$ cat src/rtl/sc_imem_loader.sv
`default_nettype none
// ============================================================================
//  Module      : sc_imem_loader
//  Description : Serial program loader. Receives 8N1 UART frames
//                (A5, N, 4*N data bytes, XOR checksum) and writes 32-bit
//                little-endian words into instruction memory from address 0,
//                holding sc_cpu in reset while a load is in flight or failed.
//  Revision    : 1.0 - initial release
// ============================================================================
module sc_imem_loader #(
    parameter int CLKS_PER_BIT = 434,
    parameter int ADDR_W       = 6,
    parameter int TIMEOUT      = 500000
) (
    input  logic              clock,
    input  logic              resetn,
    input  logic              rxd,
    output logic              imem_we,
    output logic [ADDR_W-1:0] imem_addr,
    output logic [31:0]       imem_wdata,
    output logic              cpu_resetn,
    output logic              busy,
    output logic              load_ok,
    output logic              load_err
);

    localparam int c_CNT_W = $clog2(CLKS_PER_BIT);
    localparam int c_TO_W  = $clog2(TIMEOUT + 1);

    localparam logic [c_CNT_W-1:0] c_half_bit = c_CNT_W'(CLKS_PER_BIT / 2 - 1);
    localparam logic [c_CNT_W-1:0] c_full_bit = c_CNT_W'(CLKS_PER_BIT - 1);
    localparam logic [c_TO_W-1:0]  c_to_last  = c_TO_W'(TIMEOUT - 1);
    localparam logic [7:0]         c_header   = 8'hA5;

    // ------------------------------------------------------------------
    // UART receiver
    // ------------------------------------------------------------------
    typedef enum logic [1:0] {
        RX_IDLE  = 2'd0,
        RX_START = 2'd1,
        RX_DATA  = 2'd2,
        RX_STOP  = 2'd3
    } rx_state_t;

    rx_state_t          r_rx_state;
    rx_state_t          w_rx_next;
    logic               r_rxd_meta;
    logic               r_rxd_sync;
    logic               r_rxd_prev;
    logic [c_CNT_W-1:0] r_bit_cnt;
    logic [2:0]         r_bit_idx;
    logic [7:0]         r_shift;
    logic               r_byte_valid;
    logic               r_frame_err;
    logic               w_tick_half;
    logic               w_tick_full;

    assign w_tick_half = (r_bit_cnt == c_half_bit);
    assign w_tick_full = (r_bit_cnt == c_full_bit);

    // Two-flop synchronizer plus one delay stage for falling-edge detection.
    always_ff @(posedge clock or negedge resetn) begin
        if (!resetn) begin
            r_rxd_meta <= 1'b1;
            r_rxd_sync <= 1'b1;
            r_rxd_prev <= 1'b1;
        end else begin
            r_rxd_meta <= rxd;
            r_rxd_sync <= r_rxd_meta;
            r_rxd_prev <= r_rxd_sync;
        end
    end

    // Receiver state register.
    always_ff @(posedge clock or negedge resetn) begin
        if (!resetn) begin
            r_rx_state <= RX_IDLE;
        end else begin
            r_rx_state <= w_rx_next;
        end
    end

    // Receiver next state: start edge, mid-start validation, 8 bits, stop.
    always_comb begin
        w_rx_next = r_rx_state;
        case (r_rx_state)
            RX_IDLE:  if (r_rxd_prev && !r_rxd_sync) w_rx_next = RX_START;
            RX_START: if (w_tick_half) w_rx_next = r_rxd_sync ? RX_IDLE : RX_DATA;
            RX_DATA:  if (w_tick_full && (r_bit_idx == 3'd7)) w_rx_next = RX_STOP;
            RX_STOP:  if (w_tick_full) w_rx_next = RX_IDLE;
            default:  w_rx_next = RX_IDLE;
        endcase
    end

    // Bit timer, LSB-first shift register and byte/framing-error pulses.
    always_ff @(posedge clock or negedge resetn) begin
        if (!resetn) begin
            r_bit_cnt    <= '0;
            r_bit_idx    <= '0;
            r_shift      <= '0;
            r_byte_valid <= 1'b0;
            r_frame_err  <= 1'b0;
        end else begin
            r_byte_valid <= 1'b0;
            r_frame_err  <= 1'b0;
            case (r_rx_state)
                RX_IDLE: begin
                    r_bit_cnt <= '0;
                end
                RX_START: begin
                    if (w_tick_half) begin
                        r_bit_cnt <= '0;
                        r_bit_idx <= '0;
                    end else begin
                        r_bit_cnt <= r_bit_cnt + 1'b1;
                    end
                end
                RX_DATA: begin
                    if (w_tick_full) begin
                        r_bit_cnt <= '0;
                        r_bit_idx <= r_bit_idx + 1'b1;
                        r_shift   <= {r_rxd_sync, r_shift[7:1]};
                    end else begin
                        r_bit_cnt <= r_bit_cnt + 1'b1;
                    end
                end
                RX_STOP: begin
                    if (w_tick_full) begin
                        r_bit_cnt    <= '0;
                        r_byte_valid <= r_rxd_sync;
                        r_frame_err  <= ~r_rxd_sync;
                    end else begin
                        r_bit_cnt <= r_bit_cnt + 1'b1;
                    end
                end
                default: r_bit_cnt <= '0;
            endcase
        end
    end

    // ------------------------------------------------------------------
    // Frame parser / memory writer
    // ------------------------------------------------------------------
    typedef enum logic [1:0] {
        ST_IDLE  = 2'd0,
        ST_COUNT = 2'd1,
        ST_DATA  = 2'd2,
        ST_CHECK = 2'd3
    } ld_state_t;

    ld_state_t         r_state;
    ld_state_t         w_next;
    logic [8:0]        r_words_left;
    logic [1:0]        r_byte_idx;
    logic [23:0]       r_word;
    logic [7:0]        r_csum;
    logic [c_TO_W-1:0] r_idle_cnt;
    logic              w_header;
    logic              w_abort;
    logic              w_last_word;

    assign w_header    = r_byte_valid && (r_shift == c_header);
    assign w_abort     = (r_state != ST_IDLE) &&
                         (r_frame_err || (!r_byte_valid && (r_idle_cnt == c_to_last)));
    assign w_last_word = (r_state == ST_DATA) && r_byte_valid &&
                         (r_byte_idx == 2'd3) && (r_words_left == 9'd1);

    // Parser state register.
    always_ff @(posedge clock or negedge resetn) begin
        if (!resetn) begin
            r_state <= ST_IDLE;
        end else begin
            r_state <= w_next;
        end
    end

    // Parser next state; an abort overrides everything else.
    always_comb begin
        w_next = r_state;
        if (w_abort) begin
            w_next = ST_IDLE;
        end else begin
            case (r_state)
                ST_IDLE:  if (w_header) w_next = ST_COUNT;
                ST_COUNT: if (r_byte_valid) w_next = ST_DATA;
                ST_DATA:  if (w_last_word) w_next = ST_CHECK;
                ST_CHECK: if (r_byte_valid) w_next = ST_IDLE;
                default:  w_next = ST_IDLE;
            endcase
        end
    end

    // Word assembly, checksum, write strobe, address and status flags.
    always_ff @(posedge clock or negedge resetn) begin
        if (!resetn) begin
            imem_we      <= 1'b0;
            imem_addr    <= '0;
            imem_wdata   <= '0;
            cpu_resetn   <= 1'b1;
            busy         <= 1'b0;
            load_ok      <= 1'b0;
            load_err     <= 1'b0;
            r_words_left <= '0;
            r_byte_idx   <= '0;
            r_word       <= '0;
            r_csum       <= '0;
            r_idle_cnt   <= '0;
        end else begin
            imem_we <= 1'b0;
            // Address advances the cycle after each strobe.
            if (imem_we) begin
                imem_addr <= imem_addr + 1'b1;
            end
            if ((r_state == ST_IDLE) || r_byte_valid) begin
                r_idle_cnt <= '0;
            end else begin
                r_idle_cnt <= r_idle_cnt + 1'b1;
            end

            if (w_abort) begin
                load_err   <= 1'b1;
                busy       <= 1'b0;
                cpu_resetn <= 1'b0;
            end else begin
                case (r_state)
                    ST_IDLE: begin
                        if (w_header) begin
                            busy       <= 1'b1;
                            cpu_resetn <= 1'b0;
                            load_ok    <= 1'b0;
                            load_err   <= 1'b0;
                            imem_addr  <= '0;
                            r_csum     <= '0;
                            r_byte_idx <= '0;
                        end
                    end
                    ST_COUNT: begin
                        if (r_byte_valid) begin
                            // A count of zero stands for 256 words.
                            r_words_left <= (r_shift == 8'd0) ? 9'd256 : {1'b0, r_shift};
                        end
                    end
                    ST_DATA: begin
                        if (r_byte_valid) begin
                            r_csum     <= r_csum ^ r_shift;
                            r_byte_idx <= r_byte_idx + 1'b1;
                            r_word     <= {r_shift, r_word[23:8]};
                            if (r_byte_idx == 2'd3) begin
                                imem_we      <= 1'b1;
                                imem_wdata   <= {r_shift, r_word};
                                r_words_left <= r_words_left - 1'b1;
                            end
                        end
                    end
                    ST_CHECK: begin
                        if (r_byte_valid) begin
                            busy <= 1'b0;
                            if (r_shift == r_csum) begin
                                load_ok    <= 1'b1;
                                cpu_resetn <= 1'b1;
                            end else begin
                                load_err <= 1'b1;
                            end
                        end
                    end
                    default: ;
                endcase
            end
        end
    end

endmodule
`default_nettype wire

$ cat config.mk
export PLATFORM = asap7
export DESIGN_NAME = sc_imem_loader
export DESIGN_NICKNAME = d
export VERILOG_FILES = /design/src/rtl/sc_imem_loader.sv
export SDC_FILE = /design/constraint.sdc
export NUM_CORES = 1
export LEC_CHECK = 0
export BUFFER_PORTS_ARGS = -buffer_cell BUFx4_ASAP7_75t_R
export CORE_UTILIZATION = 51
export CORNER = WC
export CTS_CLUSTER_SIZE = 10
export DETAILED_ROUTE_END_ITERATION = 12
export PLACE_DENSITY = 0.71
export SLEW_MARGIN = 5
export SYNTH_ARGS = -nofsm -noshare
export SYNTH_HDL_FRONTEND = slang
export SYNTH_SLANG_ARGS = --single-unit
$ cat constraint.sdc
# times in ps, capacitances in fF
create_clock -name clock -period 660 [get_ports clock]
set_clock_uncertainty 15 [all_clocks]
set_input_delay 132 -clock clock [delete_from_list [all_inputs] [get_ports clock]]
set_output_delay 132 -clock clock [all_outputs]
set_load 2 [all_outputs]
==> results of run 1 <==
## what timing repair did
item	in CTS	in global routing
hold buffers	0	1
endpoints found under the hold margin	0	1
resized for setup	0	0
setup buffers	0	0
## metal layers
layer	wire length (um)	global-route usage, %	vias up
M1	-	-	2436
M2	663	21.2	3830
M3	949	18.3	322
M4	134	2.42	45
M5	35	2.12	2
M6	0	0	0
M7	0	0	-
## worst max-delay path, delay by kind of cell, from the launching register on
family,cells,cell delay (ps)
DFF,1,114
AOI/OAI and AO/OA,1,20
buffers and inverters,2,138
and+or+nand+nor,3,200
## cell usage after synthesis, types with 3 or more instances
library cell / n / area [um^2]
AND2x2: 34 / 2.97
AND3x1: 60 / 5.25
AND4x1: 9 / 0.919
AND5x1: 10 / 1.17
AO21x1: 41 / 3.59
AO22x1: 3 / 0.394
AO32x1: 3 / 0.350
AOI211x1: 3 / 0.525
AOI21x1: 45 / 5.25
BUFx2: 25 / 1.82
DFFASRHQNx1: 134 / 50.8
INVx1: 86 / 3.76
NAND2x1: 56 / 4.90
NOR2x1: 12 / 1.05
OA211x2: 4 / 0.467
OA21x2: 29 / 2.96
OA22x2: 3 / 0.437
OAI21x1: 17 / 1.98
OR2x2: 15 / 1.31
OR3x1: 18 / 1.57
OR4x1: 7 / 0.714
OR5x1: 8 / 0.933
XNOR2x2: 12 / 1.92
XOR2x2: 4 / 0.642
## flip-flops by register name (all words and copies together), names as in the netlist, 2 cells and up
register / cells
imem_wdata: 32
r_rx_state: 2
r_byte_idx: 2
r_state: 2
r_shift: 8
r_bit_cnt: 9
r_words_left: 9
r_idle_cnt: 19
r_word: 24
r_bit_idx: 3
imem_addr: 6
r_csum: 8
## cell families after synthesis
| logic type | Yosys count | share of synthesized area, % |
|---|---|---|
| and+or+nand+nor | 236 | 22.1 |
| DFF | 134 | 51.9 |
| buffers and inverters | 113 | 5.94 |
| xor gates and xnor gates | 16 | 2.62 |
| AOI/OAI and AO/OA | 154 | 17.4 |
| other | 1 | 0.0446 |
## power breakdown
group	leakage [uW]	total, uW	internal [uW]	switching [uW]
Combinational	1.08	11.7	1.53	9.12
Sequential	0.242	105	104	0.791
Clock	0.103	190	117	72.4
## through the flow
stage	utilization, %	setup slack (ps)	power (uW)	area (um^2)
floorplan	-	170	114	104
global placement	57.9	152	118	110
detailed placement	57.9	138	118	110
CTS	60.6	131	308	115
global route	60.7	99.6	315	115
finish	60.7	126	306	115
## worst paths after layout
| check | start | end | cells past startpoint |
|---|---|---|---|
| max in group asynchronous | resetn | r_byte_valid$_DFF_PN0_ | 2 |
| min in group clock | rxd | r_rxd_meta$_DFF_PN1_ | 2 |
| min reg2reg | r_rxd_meta$_DFF_PN1_ | r_rxd_sync$_DFF_PN1_ | 1 |
| max reg2reg | r_state[1]$_DFFE_PN0P_ | r_word[8]$_DFFE_PN0P_ | 6 |
| min | resetn | imem_addr[2]$_DFF_PN0_ | 1 |
| max | r_state[1]$_DFFE_PN0P_ | r_word[8]$_DFFE_PN0P_ | 6 |
## area by class of cell
cell class | instances | area [um^2] | share of cell area, %
sequential | 134 | 50.8 | 44.0
inverter | 86 | 3.76 | 3.26
multi-input combinational | 406 | 41.3 | 35.8
clock buffer | 25 | 4.72 | 4.09
tie | 134 | 5.86 | 5.08
timing repair buffer | 57 | 5.60 | 4.85
clock inverter | 5 | 0.437 | 0.379
tap | 102 | 2.97 | 2.58
==> results by group, run 1 <==
Layout
  • P&R area growth vs syn: 17.9%
  • Antenna Cells: 0
  • Layout Nets: 839
  • Share of cells above drive strength 1: 23.1%
  • Finished Layout Cells: 949
  • Fillers: 998
  • Most frequent cells in the layout: DFFASRHQNx1 (134), TIEHIx1 (134), INVx1 (86), AND3x1 (60), NAND2x1 (56)

Setup path
  • FF-to-FF setup slack: 126 ps
  • Crit path cell chain: INVx1 -> NAND2x1 -> BUFx2 -> NOR2x1 -> AND2x2 -> AOI21x1
  • CP Data Arrival Time: 601 ps
  • CP max FO: 18
  • Worst EP required: approximately 730 ps
  • Crit Path Class: flop to flop
  • Crit. End Element: flop
  • Crit-path max cell delay: 114 ps
  • Crit path launch type: flop
  • Slowest CP cell: DFFASRHQNx1

Drt
  • Iteration-0 DRC Markers: 170
  • Post-Route WL: 1780 um
  • Vias: 6,635
  • Vias per cell: about 7.0
  • DRC Markers: 0
  • Antenna viol nets, final: 0
  • Pre-Repair DR Iteration Count: 4
  • Routed length per instance: 1.88 um

Clock network
  • CTS Buffer Depth: 2
  • Num CTS Buffers: 17
  • CTS Sinks: 134
  • Clock-pin slew on the worst setup and hold paths: 22 ps
  • Worst-Skew Late Latency: 124 ps
  • CTS tree: done
  • H-Tree Depth: 4
  • Clk root buf: BUFx4

Timing
  • Endpoints failing hold: 0
  • Period utilisation layout: 80.8%
  • # setup viols final: 0
  • Achievable frequency: roughly 1.9 GHz
  • Setup tns final: 0 ps
  • Post-layout min period: 534 ps
  • Slew Limit Fails: 0
  • Slew @ Worst Pin: 259 ps
  • Unrepaired setup endpoints after global routing: false
  • Max-slew headroom: 19.1%
  • Min Hold Slack: between 20 and 25 ps

Logic synthesis
  • #FFs+latches synth: 134
  • Yosys warns: 1
  • Number of distinct library cells after synthesis: 37
  • Most used DFF post-synth: DFFASRHQNx1
  • Avg Inst Size Synth: 0.150 um^2
  • Syn Inst Count: around 650
  • Ys async rst share: 100%
  • Mapped cell area: 98.0 um^2
  • Sequential-to-total area share from yosys stat: 51.9%

Floorplanning
  • Ports: 46
  • Die area: between 200 and 300 um^2
  • Core ar.: 190 um^2
  • Floorplan row count: 51
  • Die Ht: 15.9 um
  • Starting Density: a little over 50%
  • DIE WIDTH: 15.9 um

Place
  • Final GP Congestion: 0.566
  • Post-DP HPWL: 1260 um
  • Cell total after placement: 918
  • Buffers on Ports: 45

Pwr
  • Max IR drop VDD: 0.00139 V
  • Lkg Pwr: 1.42 uW
  • Pwr Density: 2650 nW/um^2

Global routing
  • Remaining global-route overflow: 0
  • Largest net degree at the start of global routing: 70
  • Number of global-route vias before repair: ~6,000
  • First-pass GRT wire length: 2920 um
  • GRT Overall Usage: under 10%

Run status
  • Status: completed

Job
  • Max-cap violation count: 0

Min path
  • Hold crit path type: input port to asynchronous set/reset pin
No activity file was read; power rests on OpenSTA's default activity.
==> run 2: changes to the inputs <==
- PLACE_DENSITY: 0.71 -> 0.73
- clock period: 660 -> 480 ps (I/O delays scaled with it)
==> run 2 against run 1 <==
Net effect:
- routed wire length grew 0.95%
- critical endpoint is now r_idle_cnt[14]$_DFF_PN0_
- final area grew 1.9%
- sequential power grew 36%
- core utilization grew 1.1 points
- critical path type unchanged
- the run now ends with negative hold slack unresolved
- maximum frequency grew 15%
==> results by group, run 2 (synthesis gave the netlist of run 1 again) <==
Min path
  • Hold crit path type: input port to asynchronous set/reset pin

Layout
  • Layout Nets: 867 (+3.3%)
  • Utilization after layout: 61.8% (+1.1 points)
  • Most frequent cells in the layout: DFFASRHQNx1 (134), TIEHIx1 (134), INVx1 (86), AND3x1 (60), NAND2x1 (56)
  • Max reg flops: 32 (unchanged)
  • P&R area growth vs syn: 20.1%
  • Reg with most FFs: imem_wdata
  • Biggest regs: imem_wdata: 32 flops, r_word: 24 flops, r_idle_cnt: 19 flops
  • Antenna Cells: 0 (unchanged)
  • Share of cells above drive strength 1: 25.8% (+2.6 points)
  • Fillers: 986 (-1.2%)

Pwr
  • Max IR drop VDD: 0.00178 V (+28%)
  • Lkg Pwr: 1.48 uW (+3.6%)
  • Pwr Density: 3520 nW/um^2 (+33%)

Timing
  • Slew @ Worst Pin: 211 ps (-48.0 ps)
  • # setup viols final: 0 (unchanged)
  • Unrepaired setup endpoints after global routing: false
  • Endpoints failing hold: 3 (+3)
  • Max-slew headroom: 34.1% (+15 points)
  • Achievable frequency: 2.16 GHz (+15%)
  • Min Hold Slack: -3.31 ps (-26.2 ps)
  • Period utilisation layout: 96.6% (+16 points)
  • Post-layout min period: 464 ps (-69.7 ps)
  • Slew Limit Fails: 0 (unchanged)
  • Setup tns final: 0 ps (unchanged)

Clock network
  • CTS tree: done
  • Clk root buf: BUFx4
  • CTS Buffer Depth: 2 (unchanged)
  • H-Tree Depth: 4 (unchanged)
  • Clock-pin slew on the worst setup and hold paths: 22 ps (about the same)
  • Worst-Skew Late Latency: 126 ps (+3 ps)
  • Num CTS Buffers: 17 (unchanged)
  • CTS Sinks: 134 (unchanged)

Drt
  • Iteration-0 DRC Markers: 140 (-18%)
  • Post-Route WL: 1800 um (+0.95%)
  • Routed length per instance: 1.84 um (-2.1%)
  • Antenna viol nets, final: 0 (unchanged)
  • Vias per cell: 6.83 (-2.3%)
  • DRC Markers: 0 (unchanged)
  • Pre-Repair DR Iteration Count: 4 (unchanged)
  • Vias: 6,687 (+0.78%)

Floorplanning
  • Die area: 252 um^2 (unchanged)
  • Starting Density: 51.5% (unchanged)
  • Ports: 46 (unchanged)
  • Core ar.: 190 um^2 (unchanged)
  • Floorplan row count: 51 (unchanged)
  • Die Ht: 15.9 um (unchanged)
  • DIE WIDTH: 15.9 um (unchanged)

Global routing
  • First-pass GRT wire length: 2960 um (+1.5%)
  • Largest net degree at the start of global routing: 55 (-21%)
  • Remaining global-route overflow: 0 (unchanged)
  • Number of global-route vias before repair: 6,305 (+4.4%)
  • GRT Overall Usage: 9.02% (+0.051 points)

Setup path
  • CP max FO: 4 (-14)
  • Crit. End Element: flop
  • CP Data Arrival Time: 540 ps (-60 ps)
  • Crit Path Class: flop to flop
  • Slowest CP cell: DFFASRHQNx1
  • CP Buf/Inv Count: 0 (-2)
  • Crit path cell chain: OR5x1 -> OR4x2 -> OR3x1 -> XOR2x2 -> AND2x2
  • Worst EP required: 556 ps (-171 ps)
  • CP top delay family: simple AND/OR/NAND/NOR gates
  • Crit path launch type: flop
  • Crit-path max cell delay: 97 ps (-17 ps)

Place
  • Buffers on Ports: 45 (unchanged)
  • Post-DP HPWL: 1270 um (+1.2%)
  • Final GP Congestion: 0.556 (-1.7%)

Run status
  • Status: finished, violations left
  • Failing checks: negative hold slack

Job
  • Max-cap violation count: 0 (unchanged)
run 2: changes by cell type in the layout (fill, tap and decap cells not counted):
| cell | previous run | this run |
|---|---|---|
| INVx3 | 1 | 4 |
| BUFx6f | 1 | 3 |
| BUFx8 | 5 | 2 |
| BUFx5 | 1 | 4 |
| INVx4 | 3 | 5 |
| BUFx2 | 9 | 32 |
run 2: area by class of cell:
class,instances,area [um^2],area share [%]
clock buffers,22,4.20,3.57
clock inverters,10,0.831,0.706
inverters,86,3.76,3.20
multi-input cells,406,41.3,35.1
flip-flops and latches,134,50.8,43.2
well taps,102,2.97,2.53
tie cells,134,5.86,4.98
repair buffers,85,7.92,6.73
run 2: through the flow:
step                hold WS [ps]  instance area, um^2  std cells  power (uW)  worst slack, ps
floorplan                   38.2                  104        787         156            -5.90
global placement            53.5                  112        944         163             26.6
detailed placement          54.0                  112        944         163             24.1
CTS                         5.71                  118        979         416             18.6
global route                3.27                  118        979         427             8.20
finish                     -3.31                  118        979         414             16.1
run 2: power breakdown:
part | internal [uW] | total [uW] | switching, uW
Sequential | 142 | 143 | 0.931
Combinational | 2.63 | 16.6 | 12.8
Clock | 148 | 254 | 105
run 2: metal layers:
metal	share of wire, %	routed length (um)	GRT usage (%)	vias up
M7	0	0	0	-
M6	0	0	0	0
M5	2.1	38	2.26	0
M4	7.2	130	2.42	46
M3	54	968	19.4	331
M2	37	661	20.0	3816
M1	-	-	-	2494
run 2: final timing paths:
check / startpoint / end / slack [ps] / cells after the start
hold / removal: resetn / imem_we$_DFF_PN0_ / -3 / 2
hold reg to reg: r_rxd_meta$_DFF_PN1_ / r_rxd_sync$_DFF_PN1_ / 53 / 1
min in group clock: rxd / r_rxd_meta$_DFF_PN1_ / 20 / 3
setup / recovery: r_idle_cnt[4]$_DFF_PN0_ / r_idle_cnt[14]$_DFF_PN0_ / 16 / 5
setup reg to reg: r_idle_cnt[4]$_DFF_PN0_ / r_idle_cnt[14]$_DFF_PN0_ / 16 / 5
max in group asynchronous: resetn / imem_wdata[20]$_DFFE_PN0P_ / 298 / 3
run 2: timing repair:
item / in CTS / in global routing
hold buffers: 3 / 0
endpoints found under the setup margin: 0 / 0
gates resized for setup: 0 / 0
hold endpoints to repair: 48 / 0
setup buffers: 0 / 0
==> run 3: changes to the inputs <==
- CTS_CLUSTER_SIZE: 10 -> 20
- SETUP_SLACK_MARGIN: unset -> 40.0
==> run 3 against run 2 <==
Net effect:
- the run now ends clean
- core utilization grew 1.1 points
- setup slack better by 14 ps
- first-iteration DRC count up 26%
- largest power group unchanged
- final cell count increased by 2.1%
- critical path type unchanged
- critical path depth grew 1
- worst hold slack gained 26 ps
- register-to-register slack improved by 14 ps
- die area unchanged
- combinational power grew 7%
- routed wire length up 0.50%
- flip-flop and latch count is the same
- sequential power is essentially flat
==> results by group, run 3 (synthesis gave the netlist of run 1 again) <==
Timing
  • Achievable frequency: 2.23 GHz (+3.2%)
  • Unrepaired setup endpoints after global routing: true
  • Slew @ Worst Pin: 163 ps (-48.3 ps)
  • Slew Limit Fails: 0 (unchanged)
  • Max-slew headroom: 49.2% (+15 points)
  • Post-layout min period: 449 ps (-14.5 ps)
  • Period utilisation layout: 93.6% (-3.0 points)
  • Min Hold Slack: 23.2 ps (+26.5 ps)
  • # setup viols final: 0 (unchanged)
  • Endpoints failing hold: 0 (-3)

Setup path
  • Crit-path max cell delay: 94 ps (-3 ps)
  • Crit path launch type: flop
  • CP Data Arrival Time: 523 ps (-18 ps)
  • Crit path cell chain: OR5x1 -> BUFx2 -> OR3x2 -> OR3x1 -> NAND2x1 -> AND3x1
  • Crit Path Class: flop to flop
  • Worst EP required: 553 ps (-3 ps)
  • CP max FO: 6 (+2)
  • Crit. End Element: flop
  • Slowest CP cell: DFFASRHQNx1

Place
  • Post-DP HPWL: 1290 um (+1.2%)
  • Buffers on Ports: 45 (unchanged)
  • Cell total after placement: 947 (+0.32%)
  • Final GP Congestion: 0.573 (+3.1%)

Global routing
  • Number of global-route vias before repair: 6,285 (-0.32%)
  • GRT Overall Usage: 8.96% (-0.067 points)
  • Remaining global-route overflow: 0 (unchanged)
  • First-pass GRT wire length: 2930 um (-0.95%)
  • Largest net degree at the start of global routing: 51 (-7.3%)

Floorplanning
  • Ports: 46 (unchanged)
  • Die Ht: 15.9 um (unchanged)
  • Starting Density: 51.5% (unchanged)
  • Floorplan row count: 51 (unchanged)
  • Core ar.: 190 um^2 (unchanged)
  • Die area: 252 um^2 (unchanged)
  • DIE WIDTH: 15.9 um (unchanged)

Clock network
  • Worst-Skew Late Latency: 124 ps (-3 ps)
  • Num CTS Buffers: 17 (unchanged)
  • CTS tree: done
  • CTS Sinks: 134 (unchanged)
  • CTS Buffer Depth: 2 (unchanged)
  • Clk root buf: BUFx4
  • H-Tree Depth: 4 (unchanged)
  • Clock-pin slew on the worst setup and hold paths: 22 ps (about the same)

Drt
  • Vias per cell: 6.80 (-0.39%)
  • Antenna viol nets, final: 0 (unchanged)
  • Pre-Repair DR Iteration Count: 4 (unchanged)
  • Iteration-0 DRC Markers: 177 (+26%)
  • Post-Route WL: 1810 um (+0.50%)
  • DRC Markers: 0 (unchanged)
  • Routed length per instance: 1.81 um (-1.6%)
  • Vias: 6,804 (+1.7%)

Layout
  • Reg with most FFs: imem_wdata
  • Utilization after layout: 62.9% (+1.1 points)
  • Fillers: 973 (-1.3%)
  • Most frequent cells in the layout: DFFASRHQNx1 (134), TIEHIx1 (134), INVx1 (84), AND3x1 (60), NAND2x1 (55)
  • Layout Nets: 888 (+2.4%)
  • Max reg flops: 32 (unchanged)
  • Antenna Cells: 0 (unchanged)
  • P&R area growth vs syn: 22.3%
  • Finished Layout Cells: 1,000 (+2.1%)
  • Biggest regs: imem_wdata: 32 flops, r_word: 24 flops, r_idle_cnt: 19 flops
  • Share of cells above drive strength 1: 28.0% (+2.2 points)

Run status
  • Status: completed

Job
  • Max-cap violation count: 0 (unchanged)

Min path
  • Hold crit path type: input port to flop

Pwr
  • Lkg Pwr: 1.53 uW (+3.7%)
  • Max IR drop VDD: 0.00195 V (+9.7%)
  • Pwr Density: 3460 nW/um^2 (-1.8%)
## run 3: what timing repair did
action	4_1_cts	5_1_grt
setup buffers	7	8
cloned	0	2
gates resized for setup	1	11
pin swaps	4	11
setup endpoints to repair	27	54
hold buffers	3	1
endpoints found under the hold margin	44	5
## run 3: worst max-delay path, delay by kind of cell (launching register included)
kind	cells	cell delay, ps
and+or+nand+nor	5	268
DFF	1	94
buffers and inverters	1	37
## run 3: area by class of cell
type | count | area [um^2] | area share, %
tie cells | 134 | 5.86 | 4.89
flip-flops and latches | 134 | 50.8 | 42.4
multi-input cells | 407 | 41.6 | 34.7
well taps | 102 | 2.97 | 2.48
repair buffers | 105 | 9.78 | 8.17
clock buffers | 22 | 4.20 | 3.50
clock inverters | 10 | 0.831 | 0.694
inverters | 86 | 3.79 | 3.16
## run 3: power by group
part	leakage [uW]	switching [uW]	internal, uW
registers	0.242	0.783	142
clock network	0.0987	105	148
logic	1.19	13.2	3.28
total	1.53	119	294
## run 3: final timing paths
check                                   startpoint                     endpoint  slack (ps)  cells after the start
max reg2reg                r_idle_cnt[4]$_DFF_PN0_     r_idle_cnt[11]$_DFF_PN0_          31                      6
min                                            rxd         r_rxd_meta$_DFF_PN1_          23                      3
min reg2reg                   r_rxd_meta$_DFF_PN1_         r_rxd_sync$_DFF_PN1_          46                      1
min in group asynchronous                   resetn  r_words_left[2]$_DFFE_PN0P_          27                      3
max in group asynchronous                   resetn    imem_wdata[4]$_DFFE_PN0P_         271                      4
max                        r_idle_cnt[4]$_DFF_PN0_     r_idle_cnt[11]$_DFF_PN0_          31                      6
## run 3: per-layer routing
metal	share of wire (%)	track usage [%]	vias to the layer above	wire length (um)
M1	-	-	2539	-
M3	53	18.7	358	957
M2	37	20.5	3855	668
M4	7.8	2.27	52	141
M6	0	0	0	0
M5	2.3	2.41	0	41
M7	0	0	-	0
## run 3: per-stage QoR
stage / cell area (um^2) / worst slack (ps) / total power, uW / setup TNS, ps
CTS: 119 / 31.4 / 416 / 0
floorplan: 104 / -5.90 / 156 / -10.5
finish: 120 / 30.6 / 414 / 0
detailed placement: 113 / 22.7 / 163 / 0
global route: 120 / 25.8 / 427 / 0
global placement: 113 / 26.1 / 163 / 0
